**src/rtl/spi_shift_engine.sv**
```systemverilog
// SPI master shift engine: pops TX FIFO words, serialises them on MOSI with
// programmable CPOL/CPHA/bit order/length, and pushes assembled MISO words.
module spi_shift_engine #(
   parameter int DATA_WIDTH = 32,
   parameter int DIV_WIDTH  = 8
) (
   input  logic                  clk,
   input  logic                  rst,
   input  logic                  enable,
   input  logic                  cpol,
   input  logic                  cpha,
   input  logic                  dord,
   input  logic [4:0]            datalen,
   input  logic [DIV_WIDTH-1:0]  clkdiv,
   input  logic [DATA_WIDTH-1:0] tdata,
   input  logic                  tfifo_empty,
   output logic                  tfifo_ren,
   output logic [DATA_WIDTH-1:0] rdata,
   input  logic                  rfifo_full,
   output logic                  rfifo_wen,
   output logic                  sclk,
   output logic                  mosi,
   input  logic                  miso,
   output logic                  ss_n,
   output logic                  busy,
   output logic                  rx_overrun
);

   typedef enum logic [2:0] {S_IDLE, S_LEAD, S_SHIFT, S_TAIL, S_GAP} state_t;

   state_t                state_q, state_d;
   logic [DIV_WIDTH-1:0]  cnt_q, cnt_d, div_q, div_d;
   logic [6:0]            edge_q, edge_d;
   logic [DATA_WIDTH-1:0] tx_q, tx_d, rx_q, rx_d, rdata_q, rdata_d;
   logic [4:0]            len_q, len_d;
   logic                  cpol_q, cpol_d, cpha_q, cpha_d, dord_q, dord_d;
   logic                  sclk_q, sclk_d, mosi_q, mosi_d, ss_n_q, ss_n_d;
   logic                  ren_q, ren_d, wen_q, wen_d, ovr_q, ovr_d, busy_q, busy_d;
   logic [DATA_WIDTH-1:0] aligned;
   logic                  sample_edge;

   function automatic logic head_bit(input logic [DATA_WIDTH-1:0] v, input logic lsb_first);
      return lsb_first ? v[0] : v[DATA_WIDTH-1];
   endfunction

   function automatic logic [DATA_WIDTH-1:0] advance(input logic [DATA_WIDTH-1:0] v, input logic lsb_first);
      return lsb_first ? (v >> 1) : (v << 1);
   endfunction

   always_comb begin
      state_d = state_q;
      cnt_d   = cnt_q;
      div_d   = div_q;
      edge_d  = edge_q;
      tx_d    = tx_q;
      rx_d    = rx_q;
      rdata_d = rdata_q;
      len_d   = len_q;
      cpol_d  = cpol_q;
      cpha_d  = cpha_q;
      dord_d  = dord_q;
      sclk_d  = sclk_q;
      mosi_d  = mosi_q;
      ss_n_d  = ss_n_q;
      ren_d   = 1'b0;
      wen_d   = 1'b0;
      ovr_d   = 1'b0;
      // MSB-first frames are pre-shifted so bit N-1 sits at the register top.
      aligned = dord ? tdata : (tdata << (DATA_WIDTH - 1 - int'(datalen)));
      sample_edge = ~edge_q[0] ^ cpha_q;

      case (state_q)
         S_IDLE: begin
            sclk_d = cpol;
            ss_n_d = 1'b1;
            if (enable && !tfifo_empty) begin
               ren_d   = 1'b1;
               cpol_d  = cpol;
               cpha_d  = cpha;
               dord_d  = dord;
               len_d   = datalen;
               div_d   = clkdiv;
               cnt_d   = clkdiv;
               rx_d    = '0;
               ss_n_d  = 1'b0;
               state_d = S_LEAD;
               if (!cpha) begin
                  mosi_d = head_bit(aligned, dord);
                  tx_d   = advance(aligned, dord);
               end else begin
                  tx_d   = aligned;
               end
            end
         end
         S_LEAD: begin
            if (cnt_q == '0) begin
               cnt_d   = div_q;
               edge_d  = {1'b0, len_q, 1'b0} + 7'd2;
               state_d = S_SHIFT;
            end else begin
               cnt_d = cnt_q - DIV_WIDTH'(1);
            end
         end
         S_SHIFT: begin
            if (cnt_q == '0) begin
               cnt_d  = div_q;
               sclk_d = ~sclk_q;
               edge_d = edge_q - 7'd1;
               if (sample_edge) begin
                  if (dord_q) begin
                     rx_d        = rx_q >> 1;
                     rx_d[len_q] = miso;
                  end else begin
                     rx_d = {rx_q[DATA_WIDTH-2:0], miso};
                  end
               end else if (edge_q != 7'd1) begin
                  mosi_d = head_bit(tx_q, dord_q);
                  tx_d   = advance(tx_q, dord_q);
               end
               if (edge_q == 7'd1) state_d = S_TAIL;
            end else begin
               cnt_d = cnt_q - DIV_WIDTH'(1);
            end
         end
         S_TAIL: begin
            if (cnt_q == '0) begin
               cnt_d   = div_q;
               ss_n_d  = 1'b1;
               state_d = S_GAP;
               if (!rfifo_full) begin
                  wen_d   = 1'b1;
                  rdata_d = rx_q;
               end else begin
                  ovr_d = 1'b1;
               end
            end else begin
               cnt_d = cnt_q - DIV_WIDTH'(1);
            end
         end
         S_GAP: begin
            if (cnt_q == '0) state_d = S_IDLE;
            else             cnt_d   = cnt_q - DIV_WIDTH'(1);
         end
         default: state_d = S_IDLE;
      endcase

      busy_d = (state_d != S_IDLE);
   end

   always_ff @(posedge clk or posedge rst) begin
      if (rst) begin
         state_q <= S_IDLE;
         cnt_q   <= '0;
         div_q   <= '0;
         edge_q  <= '0;
         tx_q    <= '0;
         rx_q    <= '0;
         rdata_q <= '0;
         len_q   <= '0;
         cpol_q  <= 1'b0;
         cpha_q  <= 1'b0;
         dord_q  <= 1'b0;
         sclk_q  <= 1'b0;
         mosi_q  <= 1'b0;
         ss_n_q  <= 1'b1;
         ren_q   <= 1'b0;
         wen_q   <= 1'b0;
         ovr_q   <= 1'b0;
         busy_q  <= 1'b0;
      end else begin
         state_q <= state_d;
         cnt_q   <= cnt_d;
         div_q   <= div_d;
         edge_q  <= edge_d;
         tx_q    <= tx_d;
         rx_q    <= rx_d;
         rdata_q <= rdata_d;
         len_q   <= len_d;
         cpol_q  <= cpol_d;
         cpha_q  <= cpha_d;
         dord_q  <= dord_d;
         sclk_q  <= sclk_d;
         mosi_q  <= mosi_d;
         ss_n_q  <= ss_n_d;
         ren_q   <= ren_d;
         wen_q   <= wen_d;
         ovr_q   <= ovr_d;
         busy_q  <= busy_d;
      end
   end

   assign tfifo_ren  = ren_q;
   assign rfifo_wen  = wen_q;
   assign rdata      = rdata_q;
   assign sclk       = sclk_q;
   assign mosi       = mosi_q;
   assign ss_n       = ss_n_q;
   assign busy       = busy_q;
   assign rx_overrun = ovr_q;

endmodule

```
**config.mk**
```make
export PLATFORM = ihp-sg13g2
export DESIGN_NAME = spi_shift_engine
export DESIGN_NICKNAME = d
export VERILOG_FILES = /design/src/rtl/spi_shift_engine.sv
export SDC_FILE = /design/constraint.sdc
export NUM_CORES = 1
export LEC_CHECK = 0
export ABC_AREA = 1
export BUFFER_PORTS_ARGS = -buffer_cell sg13g2_buf_2
export CAP_MARGIN = 0
export CORE_MARGIN = 20
export CORE_UTILIZATION = 40
export DETAILED_ROUTE_END_ITERATION = 12
export SYNTH_ARGS = -nofsm -noshare
export SYNTH_HDL_FRONTEND = slang
export SYNTH_SLANG_ARGS = --single-unit
```
**constraint.sdc**
```tcl
create_clock -name clk -period 4.5 [get_ports clk]
set_clock_uncertainty 0.05 [all_clocks]
set_input_delay 0.9 -clock clk [delete_from_list [all_inputs] [get_ports clk]]
set_output_delay 0.9 -clock clk [all_outputs]
set_load 0.05 [all_outputs]
```
**ihp-sg13g2_excerpts/config.mk**
```make
# From ihp-sg13g2/config.mk (excerpt)
# The design's config.mk overrides what is set with ?=.
export DONT_USE_CELLS += \
sg13g2_lgcp_1 \
sg13g2_sighold \
sg13g2_slgcp_1 \
sg13g2_dfrbp_2
export CORE_MARGIN ?= 17.5
export PLACE_DENSITY ?= 0.65
export MIN_ROUTING_LAYER    ?= Metal2
export MAX_ROUTING_LAYER    ?= Metal5
```
**ihp-sg13g2_excerpts/tech.lef**
```lef
# From ihp-sg13g2/lef/sg13g2_tech.lef (excerpt)
LAYER Metal1
  TYPE ROUTING ;
  DIRECTION HORIZONTAL ;
  PITCH 0.42 ;
  WIDTH 0.16 ;
END Metal1
LAYER Metal2
  TYPE ROUTING ;
  DIRECTION VERTICAL ;
  PITCH 0.48 ;
  WIDTH 0.20 ;
END Metal2
LAYER Metal3
  TYPE ROUTING ;
  DIRECTION HORIZONTAL ;
  PITCH 0.42 ;
  WIDTH 0.20 ;
END Metal3
LAYER Metal4
  TYPE ROUTING ;
  DIRECTION VERTICAL ;
  PITCH 0.48 ;
  WIDTH 0.20 ;
END Metal4
LAYER Metal5
  TYPE ROUTING ;
  DIRECTION HORIZONTAL ;
  PITCH 0.42 ;
  WIDTH 0.20 ;
END Metal5
# From ihp-sg13g2/lef/sg13g2_stdcell.lef (excerpt)
SITE CoreSite
  CLASS CORE ;
  SIZE 0.48 BY 3.78 ;
END CoreSite
```
**ihp-sg13g2_excerpts/setRC.tcl**
```tcl
# From ihp-sg13g2/setRC.tcl (excerpt)
# Resistance in kohm and capacitance in pF, per um of wire. Final timing uses extracted values instead.
set_layer_rc -layer Metal2 -resistance 2.53519E-03 -capacitance 1.69121E-04
set_layer_rc -layer Metal3 -resistance 1.54329E-03 -capacitance 1.82832E-04
set_layer_rc -layer Metal4 -resistance 6.31424E-04 -capacitance 1.66454E-04
set_layer_rc -layer Metal5 -resistance 6.84051E-04 -capacitance 8.57431E-05
set_wire_rc -signal -resistance 2.07259E-03 -capacitance 1.73072E-04
set_wire_rc -clock -resistance 2.48603E-03 -capacitance 1.44812E-04
```
**ihp-sg13g2_excerpts/cells.lib**
```liberty
/* An excerpt, not the whole library; the values are those that the flow read. It holds, for a
   selection of cell families, the type with the most total area after synthesis of run 1. Some
   cells of the worst setup path after layout of run 1 are included. Delay tables are given for some
   arcs of that path. Everything else is left out. */
/* ihp-sg13g2/lib/sg13g2_stdcell_typ_1p20V_25C.lib */
library (sg13g2_stdcell_typ_1p20V_25C) {
  delay_model : table_lookup;
  capacitive_load_unit (1,pf);
  leakage_power_unit : "1pW";
  time_unit : "1ns";
  voltage_unit : "1V";
  nom_temperature : 25;
  nom_voltage : 1.2;
  operating_conditions (sg13g2_stdcell_typ_1p20V_25C) {
    process : 1;
    temperature : 25;
    voltage : 1.2;
  }
  lu_table_template (TIMING_DELAY_7x7ds1) {
    variable_1 : input_net_transition;
    variable_2 : total_output_net_capacitance;
  }
  cell (sg13g2_a21oi_1) {
    area : 9.072;
    cell_leakage_power : 114.477;
    pin (Y) {
      direction : "output";
      function : "!((A1*A2)+B1)";
    }
    pin (A1) {
      direction : "input";
      capacitance : 0.00301392;
    }
    pin (A2) {
      direction : "input";
      capacitance : 0.00304949;
    }
    pin (B1) {
      direction : "input";
      capacitance : 0.00287829;
    }
  }
  cell (sg13g2_buf_1) {
    area : 7.2576;
    pin (X) {
      direction : "output";
      function : "A";
      timing () {
        related_pin : "A";
        timing_sense : positive_unate;
        timing_type : combinational;
        cell_fall (TIMING_DELAY_7x7ds1) {
          index_1 ("0.0186, 0.0966, 0.174, 0.3294, 0.6408, 1.263, 2.5074");
          index_2 ("0.001, 0.0234, 0.039, 0.0648, 0.108, 0.18, 0.3");
          values ( \
            "0.0526983, 0.107891, 0.142774, 0.200168, 0.296146, 0.455843, 0.722237", \
            "0.0854813, 0.142136, 0.177085, 0.234525, 0.330515, 0.491617, 0.756459", \
            "0.105421, 0.163464, 0.198522, 0.256115, 0.352066, 0.511884, 0.778005", \
            "0.132725, 0.194589, 0.229552, 0.287209, 0.383192, 0.54323, 0.809102", \
            "0.16867, 0.237272, 0.27227, 0.32979, 0.425438, 0.585066, 0.851331", \
            "0.212305, 0.292907, 0.329177, 0.387075, 0.482603, 0.641712, 0.908017", \
            "0.262584, 0.362418, 0.402889, 0.463657, 0.559591, 0.719389, 0.985341" \
          );
        }
      }
    }
    pin (A) {
      direction : "input";
      capacitance : 0.00226339;
    }
  }
  cell (sg13g2_dfrbpq_1) {
    area : 48.9888;
    cell_leakage_power : 510.516;
    pin (Q) {
      direction : "output";
      function : "IQ";
    }
    pin (CLK) {
      direction : "input";
      capacitance : 0.00276968;
    }
    pin (D) {
      direction : "input";
      capacitance : 0.00141962;
    }
    pin (RESET_B) {
      direction : "input";
      capacitance : 0.00508666;
    }
    ff (IQ,IQN) {
      clear : "RESET_B'";
      clocked_on : "CLK";
      next_state : "D";
    }
  }
  cell (sg13g2_nand2_1) {
    area : 7.2576;
    pin (Y) {
      direction : "output";
      function : "!(A*B)";
      timing () {
        related_pin : "B";
        timing_sense : negative_unate;
        timing_type : combinational;
        cell_fall (TIMING_DELAY_7x7ds1) {
          index_1 ("0.0186, 0.0966, 0.174, 0.3294, 0.6408, 1.263, 2.5074");
          index_2 ("0.001, 0.0234, 0.039, 0.0648, 0.108, 0.18, 0.3");
          values ( \
            "0.0350609, 0.128175, 0.191859, 0.297118, 0.473446, 0.766725, 1.25585", \
            "0.0596944, 0.16506, 0.229528, 0.335047, 0.5114, 0.805367, 1.2942", \
            "0.0739712, 0.196359, 0.264002, 0.370969, 0.547623, 0.84148, 1.33094", \
            "0.0923331, 0.247586, 0.323694, 0.43819, 0.618674, 0.913244, 1.40263", \
            "0.116725, 0.327295, 0.421046, 0.55329, 0.750662, 1.05624, 1.54838", \
            "0.151386, 0.445147, 0.56843, 0.735453, 0.970356, 1.31214, 1.83084", \
            "0.202186, 0.606791, 0.781096, 1.00635, 1.30755, 1.72415, 2.31785" \
          );
        }
      }
    }
    pin (A) {
      direction : "input";
      capacitance : 0.00288593;
    }
    pin (B) {
      direction : "input";
      capacitance : 0.00297812;
    }
  }
  cell (sg13g2_nand3_1) {
    area : 9.072;
    cell_leakage_power : 87.1848;
    pin (Y) {
      direction : "output";
      function : "!(A*B*C)";
    }
    pin (A) {
      direction : "input";
      capacitance : 0.00287977;
    }
    pin (B) {
      direction : "input";
      capacitance : 0.00300949;
    }
    pin (C) {
      direction : "input";
      capacitance : 0.00297917;
    }
  }
  cell (sg13g2_nor2b_1) {
    area : 9.072;
    pin (Y) {
      direction : "output";
      function : "!(A+!B_N)";
      timing () {
        related_pin : "B_N";
        timing_sense : positive_unate;
        timing_type : combinational;
        cell_rise (TIMING_DELAY_7x7ds1) {
          index_1 ("0.0186, 0.0966, 0.174, 0.3294, 0.6408, 1.263, 2.5074");
          index_2 ("0.001, 0.0234, 0.039, 0.0648, 0.108, 0.18, 0.3");
          values ( \
            "0.0718906, 0.203199, 0.292994, 0.441362, 0.689935, 1.10338, 1.79305", \
            "0.105429, 0.236985, 0.327056, 0.475574, 0.724119, 1.13847, 1.82787", \
            "0.126989, 0.258726, 0.348764, 0.49739, 0.746092, 1.15988, 1.85035", \
            "0.15766, 0.290193, 0.380441, 0.529099, 0.777586, 1.19165, 1.88131", \
            "0.199678, 0.335331, 0.425212, 0.574097, 0.822785, 1.23694, 1.92687", \
            "0.257633, 0.399417, 0.489182, 0.638048, 0.887326, 1.3009, 1.99071", \
            "0.33249, 0.488753, 0.578974, 0.728364, 0.977157, 1.39116, 2.08124" \
          );
        }
      }
    }
    pin (A) {
      direction : "input";
      capacitance : 0.00292348;
    }
    pin (B_N) {
      direction : "input";
      capacitance : 0.00226593;
    }
  }
}
```
Yosys cells after proc, flatten, opt, wreduce, memory -nomap -nowiden:

Index checks and enable logic that the tools add are counted.

* add/sub/neg operators: 4
* magnitude comparators: 2
* eq/ne operators: 15
* shift-type cells: 1
* muxes and demuxes: 52
* bitwise gates (word level): 4
* reduce and logical (&&, ||, !) cells: 20

Operator list (count)
* 32-bit 2-to-1 mux: 12
* 32-bit case mux with 2 select lines: 2
* 32-bit bitwise mux: 1
* 32-bit by 32-bit << shifter with 32-bit output: 1
* 8-bit 2-to-1 mux: 3
* 8-bit case mux with 3 select lines: 1
* 1-bit 2-to-1 mux: 19
* 3-bit 2-to-1 mux: 6
* 2-bit inequality test, second input constant: 9
* 3-bit case mux with 5 select lines: 1
* 7-bit 2-to-1 mux: 2
* 7-bit case mux with 2 select lines: 1
* 3-bit AND reduction: 3
* 8-bit zero test: 1
* 8-bit by 1-bit subtractor with 8-bit output, second input constant: 1
* 6-bit by 2-bit adder with 7-bit output, second input constant: 1
* 7-bit by 1-bit == test with 1-bit output, second input constant: 1
* 7-bit by 1-bit inequality test with 1-bit output, second input constant: 1
* 7-bit by 1-bit subtractor with 7-bit output, second input constant: 1
* 3-bit by 2-bit == test with 1-bit output, second input constant: 2
* 5-bit by 6-bit less-than comparator with 1-bit output, second input constant: 1
* 1-bit case mux with 2 select lines: 3
* 2-bit AND reduction: 3
* 6-bit AND reduction: 1
* 15 further kinds: 21

* bits in registers: 136
* bits of input ports: 54
* output and inout port bits: 39
* logic and storage cells: 115

Depth between registers and ports, before layout:

Gate-level depths: netlist of run 1.

* depth after elaboration: 9
* mapped depth: 14
* gate-level depth less buffers: 12

Worst setup path after synthesis of run 1:

OpenSTA, ideal clock, no wires.

* kind: input-to-reg
* start point: input datalen[0]
* end point: register tx_q[2]
* setup time: 127 ps
* data arrival time: 1808 ps
* required time: 4323 ps
* setup slack: 2515 ps
* stages: 12
* path buffers: 2
* cells stage by stage: buf_1 inv_1 buf_1 nand2_1 nand3_1 nand3_1 inv_1 nand3_1 nand3_1 a21oi_1 nand3b_1 o21ai_1

* cells in the longest elaborated chain, start to end: 7

RTL lines
* start, declared: RTL line 13 `input logic [4:0] datalen,`
* 5-bit by 5-bit subtractor with 6-bit output (*): RTL line 69 `aligned = dord ? tdata : (tdata << (DATA_WIDTH - 1 - int'(datalen)));`
* 32-bit by 32-bit << shifter with 32-bit output (*): RTL line 69
* 32-bit 2-to-1 mux (*): RTL line 69
* 32-bit 2-to-1 mux: RTL line 47 `return lsb_first ? (v >> 1) : (v << 1);`
* 32-bit 2-to-1 mux (*): RTL line 87 `if (!cpha) begin`
* 32-bit 2-to-1 mux (*): RTL line 76 `if (enable && !tfifo_empty) begin`
* 32-bit case mux with 2 select lines (*): RTL line 72 `case (state_q)`
* end signal, assigned: RTL line 175 `tx_q <= tx_d;`
* end, declared: RTL line 34 `logic [DATA_WIDTH-1:0] tx_q, tx_d, rx_q, rx_d, rdata_q, rdata_d;`

Every way passes the cells marked *; elsewhere a longest branch is shown, timed or not. The select of a mux whose other input is x is not followed.
A chain may end at the register's enable or synchronous reset.

Final worst setup path of run 1:

* start point: input enable
* end point: register tx_q[28]

* cells in the longest elaborated chain, start to end: 3

RTL lines
* start, declared: RTL line 9 `input logic enable,`
* 1-bit logical AND: RTL line 76
* 2-bit inequality test (no line)
* 5-bit AND reduction (no line)

No other way between the ends.

Use of the excerpt's cells after synthesis of run 1:

Cells by type
* dfrbpq_1: count 136, area of all instances 6662.5 µm²
* nand3_1: count 310, area of all instances 2812.3 µm²
* nand2_1: count 264, area of all instances 1916.0 µm²
* a21oi_1: count 138, area of all instances 1251.9 µm²
* buf_1: count 80, area of all instances 580.6 µm²
* nor2b_1: count 6, area of all instances 54.4 µm²
* other types (24): count 427, area of all instances 3952.5 µm²
* all cells: count 1361, area of all instances 17230.3 µm²

Worst setup path after layout of run 1, arc by arc:

Extracted parasitics: loads include the wires, and delays are computed at the effective capacitance, not at the whole load.

* kind: input-to-reg
* input arrival: 0.9000 ns

Arc by arc
* buf_2: pins A -> X, edges rise -> rise, wire delay to the input 0.0000 ns, slew at the input 0.0001 ns, fanout 1, output load 0.0030 pF, cell delay 0.0502 ns
* nor2b_1: pins B_N -> Y, edges rise -> rise, wire delay to the input 0.0000 ns, slew at the input 0.0177 ns, fanout 2, output load 0.0136 pF, cell delay 0.1450 ns
* nor2_1: pins A -> Y, edges rise -> fall, wire delay to the input 0.0003 ns, slew at the input 0.1259 ns, fanout 2, output load 0.0093 pF, cell delay 0.0864 ns
* inv_1: pins A -> Y, edges fall -> rise, wire delay to the input 0.0001 ns, slew at the input 0.0571 ns, fanout 3, output load 0.0119 pF, cell delay 0.0668 ns
* nand2_1: pins B -> Y, edges rise -> fall, wire delay to the input 0.0001 ns, slew at the input 0.0609 ns, fanout 1, output load 0.0035 pF, cell delay 0.0594 ns
* a21oi_1: pins B1 -> Y, edges fall -> rise, wire delay to the input 0.0000 ns, slew at the input 0.0426 ns, fanout 1, output load 0.0044 pF, cell delay 0.0736 ns
* nand2_1: pins B -> Y, edges rise -> fall, wire delay to the input 0.0000 ns, slew at the input 0.0662 ns, fanout 5, output load 0.0237 pF, cell delay 0.1518 ns
* buf_1: pins A -> X, edges fall -> fall, wire delay to the input 0.0003 ns, slew at the input 0.1428 ns, fanout 7, output load 0.0286 pF, cell delay 0.1662 ns
* buf_1: pins A -> X, edges fall -> fall, wire delay to the input 0.0004 ns, slew at the input 0.0952 ns, fanout 8, output load 0.0331 pF, cell delay 0.1628 ns
* buf_1: pins A -> X, edges fall -> fall, wire delay to the input 0.0007 ns, slew at the input 0.1082 ns, fanout 7, output load 0.0302 pF, cell delay 0.1602 ns
* buf_1: pins A -> X, edges fall -> fall, wire delay to the input 0.0004 ns, slew at the input 0.0997 ns, fanout 7, output load 0.0277 pF, cell delay 0.1524 ns
* buf_1: pins A -> X, edges fall -> fall, wire delay to the input 0.0001 ns, slew at the input 0.0920 ns, fanout 8, output load 0.0328 pF, cell delay 0.1610 ns
* a221oi_1: pins C1 -> Y, edges fall -> rise, wire delay to the input 0.0003 ns, slew at the input 0.1072 ns, fanout 1, output load 0.0046 pF, cell delay 0.1198 ns
* nand2_1: pins B -> Y, edges rise -> fall, wire delay to the input 0.0001 ns, slew at the input 0.1270 ns, fanout 1, output load 0.0035 pF, cell delay 0.0779 ns
* nand2_1: pins A -> Y, edges fall -> rise, wire delay to the input 0.0000 ns, slew at the input 0.0439 ns, fanout 1, output load 0.0052 pF, cell delay 0.0427 ns

* data arrival time: 2.5792 ns
* required time: 4.6835 ns
* setup slack: 2.1043 ns

==> results of run 1 <==
==> path summary, 6_finish.rpt <==
path                       slack [ns]  startpoint       end  cells past startpoint
max                              2.10      enable  tx_q[28]                     15
min                              0.24     tx_q[4]   tx_q[4]                      2
max reg2reg                      2.11    cnt_q[0]  tx_q[28]                     16
min reg2reg                      0.24     tx_q[4]   tx_q[4]                      2
max in group asynchronous        2.57         rst  rdata[2]                      6
min in group asynchronous        0.86         rst  rx_q[17]                      2
==> cells in the final DEF (no fill, tap or decap) <==
| master | synthesis | final |
|---|---|---|
| nand3_1 | 310 | 310 |
| nand2_1 | 264 | 264 |
| buf_1 | 80 | 151 |
| a21oi_1 | 138 | 138 |
| dfrbpq_1 | 136 | 136 |
| inv_1 | 116 | 124 |
| buf_2 | 6 | 92 |
| o21ai_1 | 83 | 83 |
| nor2_1 | 71 | 71 |
| buf_8 | 13 | 33 |
| a22oi_1 | 28 | 28 |
| a221oi_1 | 24 | 24 |
| nor2_2 | 19 | 19 |
| nor3_1 | 18 | 18 |
| buf_16 | 0 | 16 |
| nand3b_1 | 14 | 14 |
| mux2_1 | 11 | 11 |
| nor2b_1 | 6 | 6 |
| nand2_2 | 3 | 3 |
| xnor2_1 | 3 | 3 |
| a21o_1 | 3 | 3 |
| inv_4 | 2 | 2 |
| nand4_1 | 2 | 2 |
| nand2b_1 | 2 | 2 |
| nor3_2 | 1 | 1 |
| inv_2 | 1 | 1 |
| xor2_1 | 1 | 1 |
| a21oi_2 | 1 | 1 |
| nor4_1 | 1 | 1 |
| and2_1 | 1 | 1 |
==> logic make-up after synthesis <==
| family | synth area share [%] |
|---|---|
| AND/OR/NAND/NOR | 34.6 |
| flip-flops | 38.7 |
| XOR/XNOR | 0.337 |
| AO/OA/AOI/OAI | 15.7 |
| multiplexers | 1.16 |
| buffers and inverters | 9.55 |
==> layout make-up <==
| class | count | area (um^2) |
|---|---|---|
| flip-flops and latches | 136 | 6660 |
| clock inverters | 8 | 43.5 |
| fillers | 2640 | 22600 |
| multi-input cells | 1004 | 8920 |
| repair buffers | 243 | 1930 |
| clock buffers | 49 | 1500 |
| inverters | 119 | 660 |
==> critical path, delay by kind of cell <==
kind	cells	cell delay [ns]
AO/OA/AOI/OAI	2	0.19
buffers and inverters	7	0.92
AND/OR/NAND/NOR	6	0.57
==> report_power, final <==
| group | internal [mW] | total (mW) | switching, mW |
|---|---|---|---|
| clock | 1.06 | 1.50 | 0.437 |
| combinational | 0.0786 | 0.246 | 0.168 |
| sequential | 1.59 | 1.59 | 0.00435 |
==> flip-flops by register name, indices dropped and copies added (netlist names), 3 cells and up <==
name     count
state_q      3
edge_q       7
rdata       32
rx_q        32
len_q        5
div_q        8
tx_q        32
cnt_q        8
==> cell usage after synthesis, drive strengths merged, types with 2 or more instances <==
library cell	n	share of area (%)
nand4	2	0.13
dfrbpq	136	39
nand2	267	11
nand3	310	16
nor2	90	4.2
a21oi	139	7.4
a221oi	24	2.0
nor2b	6	0.32
nand3b	14	1.0
xnor2	3	0.25
inv	119	3.8
nand2b	2	0.11
o21ai	83	4.4
a22oi	28	1.8
mux2	11	1.2
nor3	19	1.0
buf	102	5.7
a21o	3	0.22
==> layer usage <==
metal / vias to the layer above / wire, um / GRT usage (%)
Metal2: 4428 / 19400 / 20.0
Metal3: 186 / 18000 / 14.0
Metal1: 5137 / - / -
Metal5: - / 11 / 0
Metal4: 2 / 904 / 0
==> impl_metrics.csv, run 1 <==
group,metric,value,unit
outcome,status,"finished, violations left",
outcome,violations,"max-fanout violations",
critical_path,criticalPathCategory,"in -> reg",
synth,synth_flop_cell,"dfrbpq_1",
clock_tree,clk_latency,0.38,ns
clock_tree,clk_path_buf_depth,3,
die,die_area,61300,um^2
sta,setup_slack,2.10,ns
drt,vias,9753,
finish,drive_above_1_share,10.8,%
synth,yosysSeqAreaShare,38.7,%
placement,port_buffers,92,
synth,synth_nets,1415,
drt,routedWlPerCell,24.6,um
power,fin_total_pwr,3.34,mW
placement,place.gp.congestion,0.508,
power,leakage,1500,nW
die,ioPinCount,93,
placement,dp_slack,1.81,ns
drt,drt_iter0_drc,499,
drt,drt-pass1-iter-count,4,
die,rows,54,
finish,finish.utilization,46.6,%
critical_path,max_stage_delay,0.17,ns
worst_hold_path,hold_class,"reg -> reg",
placement,dp_hpwl,30600,um
sta,drv_slew,0,
job,drv_cap,0,
power,ir_worst_vdd,2960,uV
sta,finalHoldViolations,0,
grt,grtUsageTotal,8.34,%
grt,grt_pass1_vias,10017,
clock_tree,cts_hold_buf,0,
sta,rsz0062_at_grt,"false",
grt,grt_max_degree,17,
die,core-area,42300,um^2
grt,antenna_found_initial,0,
clock_tree,post_cts_resize_count,0,
sta,clock.fmax,0.417,GHz
clock_tree,htreeDepth,5,
sta,slew_headroom,80.7,%
sta,period_share,53.2,%
synth,yosysWarnings,1,
sta,finalCriticalPeriod,2.40,ns
grt,grt_pass1_wl,61900,um
power,power_density,169,nW/um^2
critical_path,startpoint_type,"input port",
synth,avgSynthCellArea,12.7,um^2
placement,placed_cell_area,18200,um^2
finish,diodes,0,
synth,synth_area,17200,um^2
synth,synthCells,1361,
finish,syn_to_final_growth,14.5,%
grt,grt.overflow.total,0,
clock_tree,clk_pin_slew_worst_paths,0.02,ns
sta,setup_viol,0,
clock_tree,cts_tree,"done",
finish,final_nets,1607,
finish,design_area,19700,um^2
clock_tree,root_buffer,"buf_8",
synth,yosysUniqueCellTypes,30,
drt,ant_nets,0,
critical_path,cp_cell_sequence,"buf_2, nor2b_1, nor2_1, inv_1, nand2_1, a21oi_1, nand2_1, buf_1, buf_1, buf_1, buf_1, buf_1, a221oi_1, nand2_1, nand2_1",
placement,dp_cells,1502,
die,start_util,40.7,%
sta,drv_fanout,1,
critical_path,cp.arrival,2.58,ns
finish,fin_cells,1559,
critical_path,crit_path_max_fanout,8,
sta,whs,0.238,ns
clock_tree,cts_made_buffers,49,
sta,tightest_slew,0.483,ns
drt,routed_via_density,6.26,
die,fp.dieW,248,um
sta,tns,0,ns
critical_path,critPathCaptureType,"flop",
clock_tree,clock_sinks,136,
drt,drc,0,
die,tap_cells,0,
drt,wl,38300,um
synth,ys_seq_elements,136,
critical_path,cp_slowest_cell,"buf_1",
clock_tree,postCtsSetupBuffers,0,
critical_path,crit_top_cell,"buf_1",
critical_path,required,4.68,ns
die,die-height,248,um
No activity file was read; power rests on OpenSTA's default activity.
==> run 2, diff against run 1 <==
clock period = 2.2 ns   (was 4.5 ns; I/O delays follow)
==> run 2 against run 1 <==
The flow still finishes with violations (max-fanout violations). Global-route usage up 0.26 points. Die area unchanged. Design area up 1.2%. Utilization increased by 0.56 points. Combinational power up 110%. Non-clock buffer count is 25 higher. Clock power rose by 110%. Cell count up 1.6%. Count of clock-buffer cells in the layout is the same. Sequential power grew 110%. Worst hold slack got worse by 0.054 ns. Via count up 3.3%. Critical endpoint is now rdata[10]. Largest cell class unchanged.
==> impl_metrics.csv, run 2 (synthesis results as in run 1) <==
group,metric,value,unit
die,start_util,40.7,%
critical_path,cp_num_buf_inv,3,
power,swShare,18.6,%
die,die_area,61300,um^2
placement,dp_cells,1527,
clock_tree,clk_latency,0.38,ns
grt,grt.overflow.total,0,
grt,grt_max_degree,17,
finish,syn_to_final_growth,15.8,%
sta,setup_viol,0,
job,drv_cap,0,
finish,multi_input_area,8920,um^2
critical_path,crit_path_max_fanout,8,
worst_hold_path,hold_class,"in -> reg",
die,fp.dieW,248,um
clock_tree,cts_tree,"done",
sta,drv_fanout,1,
clock_tree,clk_path_buf_depth,3,
power,ir_worst_vdd,6620,uV
critical_path,critPathCaptureType,"flop",
die,tap_cells,0,
drt,routedWlPerCell,24.9,um
critical_path,max_stage_delay,0.23,ns
clock_tree,htreeDepth,5,
clock_tree,root_buffer,"buf_8",
placement,dp_hpwl,31400,um
drt,drc,0,
power,p_seq_share,47.5,%
finish,final_common_cell,"nand3_1",
sta,finalCriticalPeriod,1.85,ns
critical_path,crit_family,"simple AND/OR/NAND/NOR gates",
power,internal_power,5.58,mW
critical_path,startpoint_type,"flop",
placement,placed_cell_area,18400,um^2
clock_tree,cts_hold_buf,0,
drt,routed_via_density,6.36,
critical_path,cp.arrival,2.02,ns
sta,drv_slew,0,
finish,regArea,6660,um^2
finish,n_fill_cell,2648,
power,p_clk_share,45.0,%
drt,wl,39500,um
grt,grt_pass1_vias,10110,
die,ioPinCount,93,
finish,diodes,0,
finish,drive_above_1_share,11.4,%
clock_tree,clk_pin_slew_worst_paths,0.03,ns
finish,finish.utilization,47.2,%
clock_tree,clock_sinks,136,
drt,vias,10075,
outcome,status,"finished, violations left",
drt,drt-pass1-iter-count,6,
grt,grtUsageTotal,8.61,%
sta,clock.fmax,0.542,GHz
clock_tree,cts_made_buffers,49,
sta,tightest_slew,0.457,ns
sta,slew_headroom,81.8,%
critical_path,crit_top_cell,"nor2_2",
die,rows,54,
drt,drt_iter0_drc,572,
finish,final_nets,1632,
die,die-height,248,um
power,leakage,1480,nW
sta,rsz0062_at_grt,"false",
placement,port_buffers,92,
die,core-area,42300,um^2
grt,antenna_found_initial,0,
critical_path,cp_cell_sequence,"nor2_2, nand2_2, nor2_2, nand4_1, nor2_2, nand2_1, nor2_1, buf_8, buf_2, buf_1, nor2_1, a21oi_1",
sta,period_share,83.9,%
critical_path,criticalPathCategory,"reg -> reg",
power,power_density,344,nW/um^2
drt,ant_nets,0,
power,switching_power,1.27,mW
clock_tree,postCtsSetupBuffers,0,
placement,place.gp.congestion,0.510,
finish,layout_common_cells,"nand3_1 (310), nand2_1 (264), buf_1 (165)",
clock_tree,post_cts_resize_count,0,
power,pwr-share-comb,7.5,%
sta,finalHoldViolations,0,
finish,fin_cells,1584,
finish,design_area,20000,um^2
critical_path,cp_slowest_cell,"nor2_2",
grt,grt_pass1_wl,63700,um
sta,tns,0,ns
outcome,violations,"max-fanout violations",
sta,whs,0.183,ns
critical_path,required,2.38,ns
==> run 2: final cells by class <==
type	count	share of cell area, %
Multi-Input combinational cell	1004	44.7
Inverter	119	3.32
Timing Repair Buffer	268	10.9
Clock inverter	8	0.218
Sequential cell	136	33.4
Clock buffer	49	7.54
==> run 2: through the flow <==
step	power, mW	setup slack, ns
after floorplan	3.61	0.315
after CTS	6.88	0.318
final	6.86	0.354
after global routing	7.08	0.112
after global placement	3.79	0.309
after detailed placement	3.79	0.267
==> run 2: metal layers <==
| layer | global-route usage (%) | vias up | wire [um] |
|---|---|---|---|
| Metal1 | - | 5188 | - |
| Metal2 | 20.4 | 4584 | 19200 |
| Metal3 | 14.5 | 295 | 18800 |
| Metal4 | 0.0996 | 8 | 1450 |
| Metal5 | 0 | - | 18 |
==> run 2: final timing paths <==
path                            start         end  slack (ns)  depth (start not counted)
setup / recovery             cnt_q[0]   rdata[10]        0.35                         12
hold / removal             rfifo_full  rx_overrun        0.18                          2
setup reg to reg             cnt_q[0]   rdata[10]        0.35                         12
hold reg to reg               tx_q[5]     tx_q[5]        0.24                          2
max in group asynchronous         rst  rx_overrun        1.18                          5
min in group asynchronous         rst     rx_q[9]        0.34                          3
==> run 2: power groups by stage <==
| stage | sequential (mW) | clock (mW) | combinational [mW] |
|---|---|---|---|
| global placement | 3.28 | 0 | 0.504 |
| CTS | 3.26 | 3.11 | 0.510 |
| global route | 3.26 | 3.24 | 0.572 |
| floorplan | 3.33 | 0 | 0.281 |
| finish | 3.26 | 3.08 | 0.514 |
| detailed placement | 3.28 | 0 | 0.507 |
==> run 3, diff against run 2 <==
ABC_AREA = 0   (was 1)
clock period = 1.7 ns   (was 2.2 ns; I/O delays follow)
==> run 3 against run 2 <==
The flow still finishes with violations (max-fanout violations). Combinational power rose by 74%. Via count shrank 0.51%. Maximum frequency up 20%. First-iteration DRC count up 7.9%. Register-to-register slack got worse by 0.19 ns. Setup slack worse by 0.19 ns. Die area grew 8.6%. Worst hold slack worse by 0.10 ns. Clock power rose by 29%. Utilization increased by 1.8 points. Critical path type unchanged. Largest cell class unchanged. Highest routed layer unchanged.
==> impl_metrics.csv, run 3 <==
group,metric,value,unit
synth,yosysWarnings,1,
drt,routed_via_density,6.94,
sta,finalCriticalPeriod,1.54,ns
synth,ys_seq_elements,136,
critical_path,criticalPathCategory,"reg -> reg",
synth,synth_flop_cell,"dfrbpq_1",
grt,grt_use_metal4,0.275,%
die,fp.dieW,258,um
synth,synth_top_area_share,35.1,%
synth,yosysMostFrequentCell,"mux2_1",
clock_tree,clk_latency,0.37,ns
sta,setup_slack,0.165,ns
synth,synthCells,1172,
critical_path,r2r-end,"tx_q[0]",
sta,tightest_slew,0.354,ns
synth,synth_nets,1226,
power,ir_worst_vdd,4650,uV
finish,drive_above_1_share,15.4,%
finish,final_nets,1493,
placement,port_buffers,92,
power,power_density,407,nW/um^2
worst_hold_path,hold_class,"in -> reg",
clock_tree,htreeDepth,5,
synth,synthTopCellsByArea,"dfrbpq_1 (35%), mux2_1 (16%), mux4_1 (8.4%), o21ai_1 (5.4%), buf_1 (3.4%)",
drt,metal2_length,21600,um
grt,grtUsageTotal,8.87,%
outcome,status,"finished, violations left",
critical_path,ff2ff_path_depth,8,
sta,setup_viol,0,
sta,drv_slew,0,
grt,grt_pass1_vias,10095,
clock_tree,clk_path_buf_depth,3,
die,ioPinCount,93,
sta,finalHoldViolations,0,
grt,grt_max_degree,17,
critical_path,cp-endpoint,"tx_q[0]",
clock_tree,cts_tree,"done",
finish,diodes,0,
grt,busiest_layer,"Metal2",
die,tap_cells,0,
drt,vias,10024,
synth,yosysUniqueCellTypes,35,
power,internal_power,7.52,mW
power,switching_power,1.64,mW
finish,syn_to_final_growth,18.5,%
sta,slew_headroom,85.9,%
grt,globalRoutemetal3Util,14.6,%
critical_path,critPathCaptureType,"flop",
power,swShare,17.9,%
job,drv_cap,0,
critical_path,reg2reg_slack,0.16,ns
outcome,violations,"max-fanout violations",
die,die-height,258,um
clock_tree,root_buffer,"buf_8",
grt,grt.overflow.total,0,
grt,grtUsagemetal2,21.3,%
placement,place.gp.congestion,0.535,
power,leakage,1610,nW
critical_path,cp_cell_sequence,"nand2b_1, nor2_2, buf_2, buf_1, buf_1, nand3_1, o21ai_1, mux2_1",
synth,avgSynthCellArea,16.2,um^2
finish,regArea,6660,um^2
finish,finish.utilization,48.9,%
sta,tns,0,ns
finish,fin_cells,1445,
critical_path,max_stage_delay,0.25,ns
critical_path,required,1.89,ns
grt,antenna_found_initial,0,
sta,rsz0062_at_grt,"false",
critical_path,crit_path_max_fanout,8,
sta,period_share,90.3,%
clock_tree,cts_made_buffers,49,
placement,placed_cell_area,21000,um^2
finish,layout_common_cells,"buf_1 (195), mux2_1 (170), dfrbpq_1 (136)",
power,fin_total_pwr,9.17,mW
drt,drt_iter0_drc,617,
die,start_util,41.3,%
sta,clock.fmax,0.651,GHz
critical_path,r2r_start,"state_q[1]",
drt,drc,0,
drt,drt-pass1-iter-count,5,
finish,final_common_cell,"buf_1",
power,p_clk_share,43.3,%
drt,metal3_length,20600,um
synth,synthTopCellsByCount,"mux2_1 (170), dfrbpq_1 (136), o21ai_1 (113)",
drt,wl,45000,um
synth,yosys.area.top_type,"dfrbpq_1",
clock_tree,postCtsSetupBuffers,0,
clock_tree,cts_hold_buf,0,
clock_tree,post_cts_resize_count,0,
placement,dp_slack,-0.111,ns
finish,n_fill_cell,2666,
critical_path,crit_top_cell,"buf_1",
placement,dp_cells,1388,
drt,routedWlPerCell,31.1,um
grt,grt_pass1_wl,69500,um
placement,dp_hpwl,35500,um
critical_path,cp.arrival,1.72,ns
critical_path,cp_slowest_cell,"dfrbpq_1",
power,p_seq_share,47.0,%
synth,synth_area,19000,um^2
clock_tree,clk_pin_slew_worst_paths,0.02,ns
drt,ant_nets,0,
die,die_area,66500,um^2
sta,whs,0.0815,ns
synth,yosysSeqAreaShare,35.1,%
critical_path,cp-startpoint,"state_q[1]",
critical_path,startpoint_type,"flop",
die,rows,56,
finish,multi_input_area,11000,um^2
clock_tree,clock_sinks,136,
die,core-area,46000,um^2
power,pwr-share-comb,9.7,%
sta,drv_fanout,1,
finish,design_area,22500,um^2
drt,wl_metal4,2640,um
-- run 3: cell types whose count changed after synthesis, sizes merged, moves of 35 or more --
cell	change
nand3	-269
inv	-95
nand2	-193
nor2b	+35
mux4	+42
mux2	+159
a21oi	-72
nand2b	+64
-- run 3: cell type report --
type / instances / area share [%]
Sequential cell: 136 / 29.6
Clock inverter: 8 / 0.193
Clock buffer: 49 / 6.68
Multi-Input combinational cell: 876 / 48.8
Inverter: 24 / 0.628
Timing Repair Buffer: 352 / 14.2
-- run 3: how the worst min path moves through the flow --
stage          startpoint          to  slack [ns]  depth (start not counted)
2_1_floorplan    div_q[5]    div_q[5]        0.21                          2
3_3_place_gp     div_q[5]    div_q[5]        0.22                          2
3_5_place_dp     div_q[5]    div_q[5]        0.23                          2
4_1_cts        rfifo_full  rx_overrun        0.07                          3
5_1_grt        rfifo_full  rx_overrun        0.03                          3
6_report       rfifo_full  rx_overrun        0.08                          3
-- run 3: power groups by stage --
stage	Combinational (mW)	Clock [mW]	Sequential, mW
3_3_place_gp	0.863	0	4.34
2_1_floorplan	0.565	0	4.35
4_1_cts	0.876	4.00	4.31
5_1_grt	0.947	4.16	4.31
6_report	0.892	3.97	4.31
3_5_place_dp	0.874	0	4.34
-- run 3: worst max-delay path: cells and delay by family (launching register included) --
kind            cells  cell delay (ns)
buf+inv             3             0.52
simple gates        3             0.43
flops               1             0.25
mux                 1             0.11
compound gates      1             0.05
-- run 3: cell families (layout without fill, tap and decap cells) --
| family | Yosys count | after routing | synth area share (%) |
|---|---|---|---|
| AND/OR/NAND/NOR | 387 | 387 | 18.1 |
| AO/OA/AOI/OAI | 272 | 272 | 14.6 |
| multiplexers | 212 | 212 | 24.7 |
| buffers and inverters | 160 | 433 | 7.13 |
| flip-flops | 136 | 136 | 35.1 |
| XOR/XNOR | 5 | 5 | 0.382 |
-- run 3: metal layers --
layer   share of wire, %  vias up
Metal1                 -     4947
Metal2                48     4684
Metal3                46      387
Metal4               5.9        6
Metal5              0.10        -
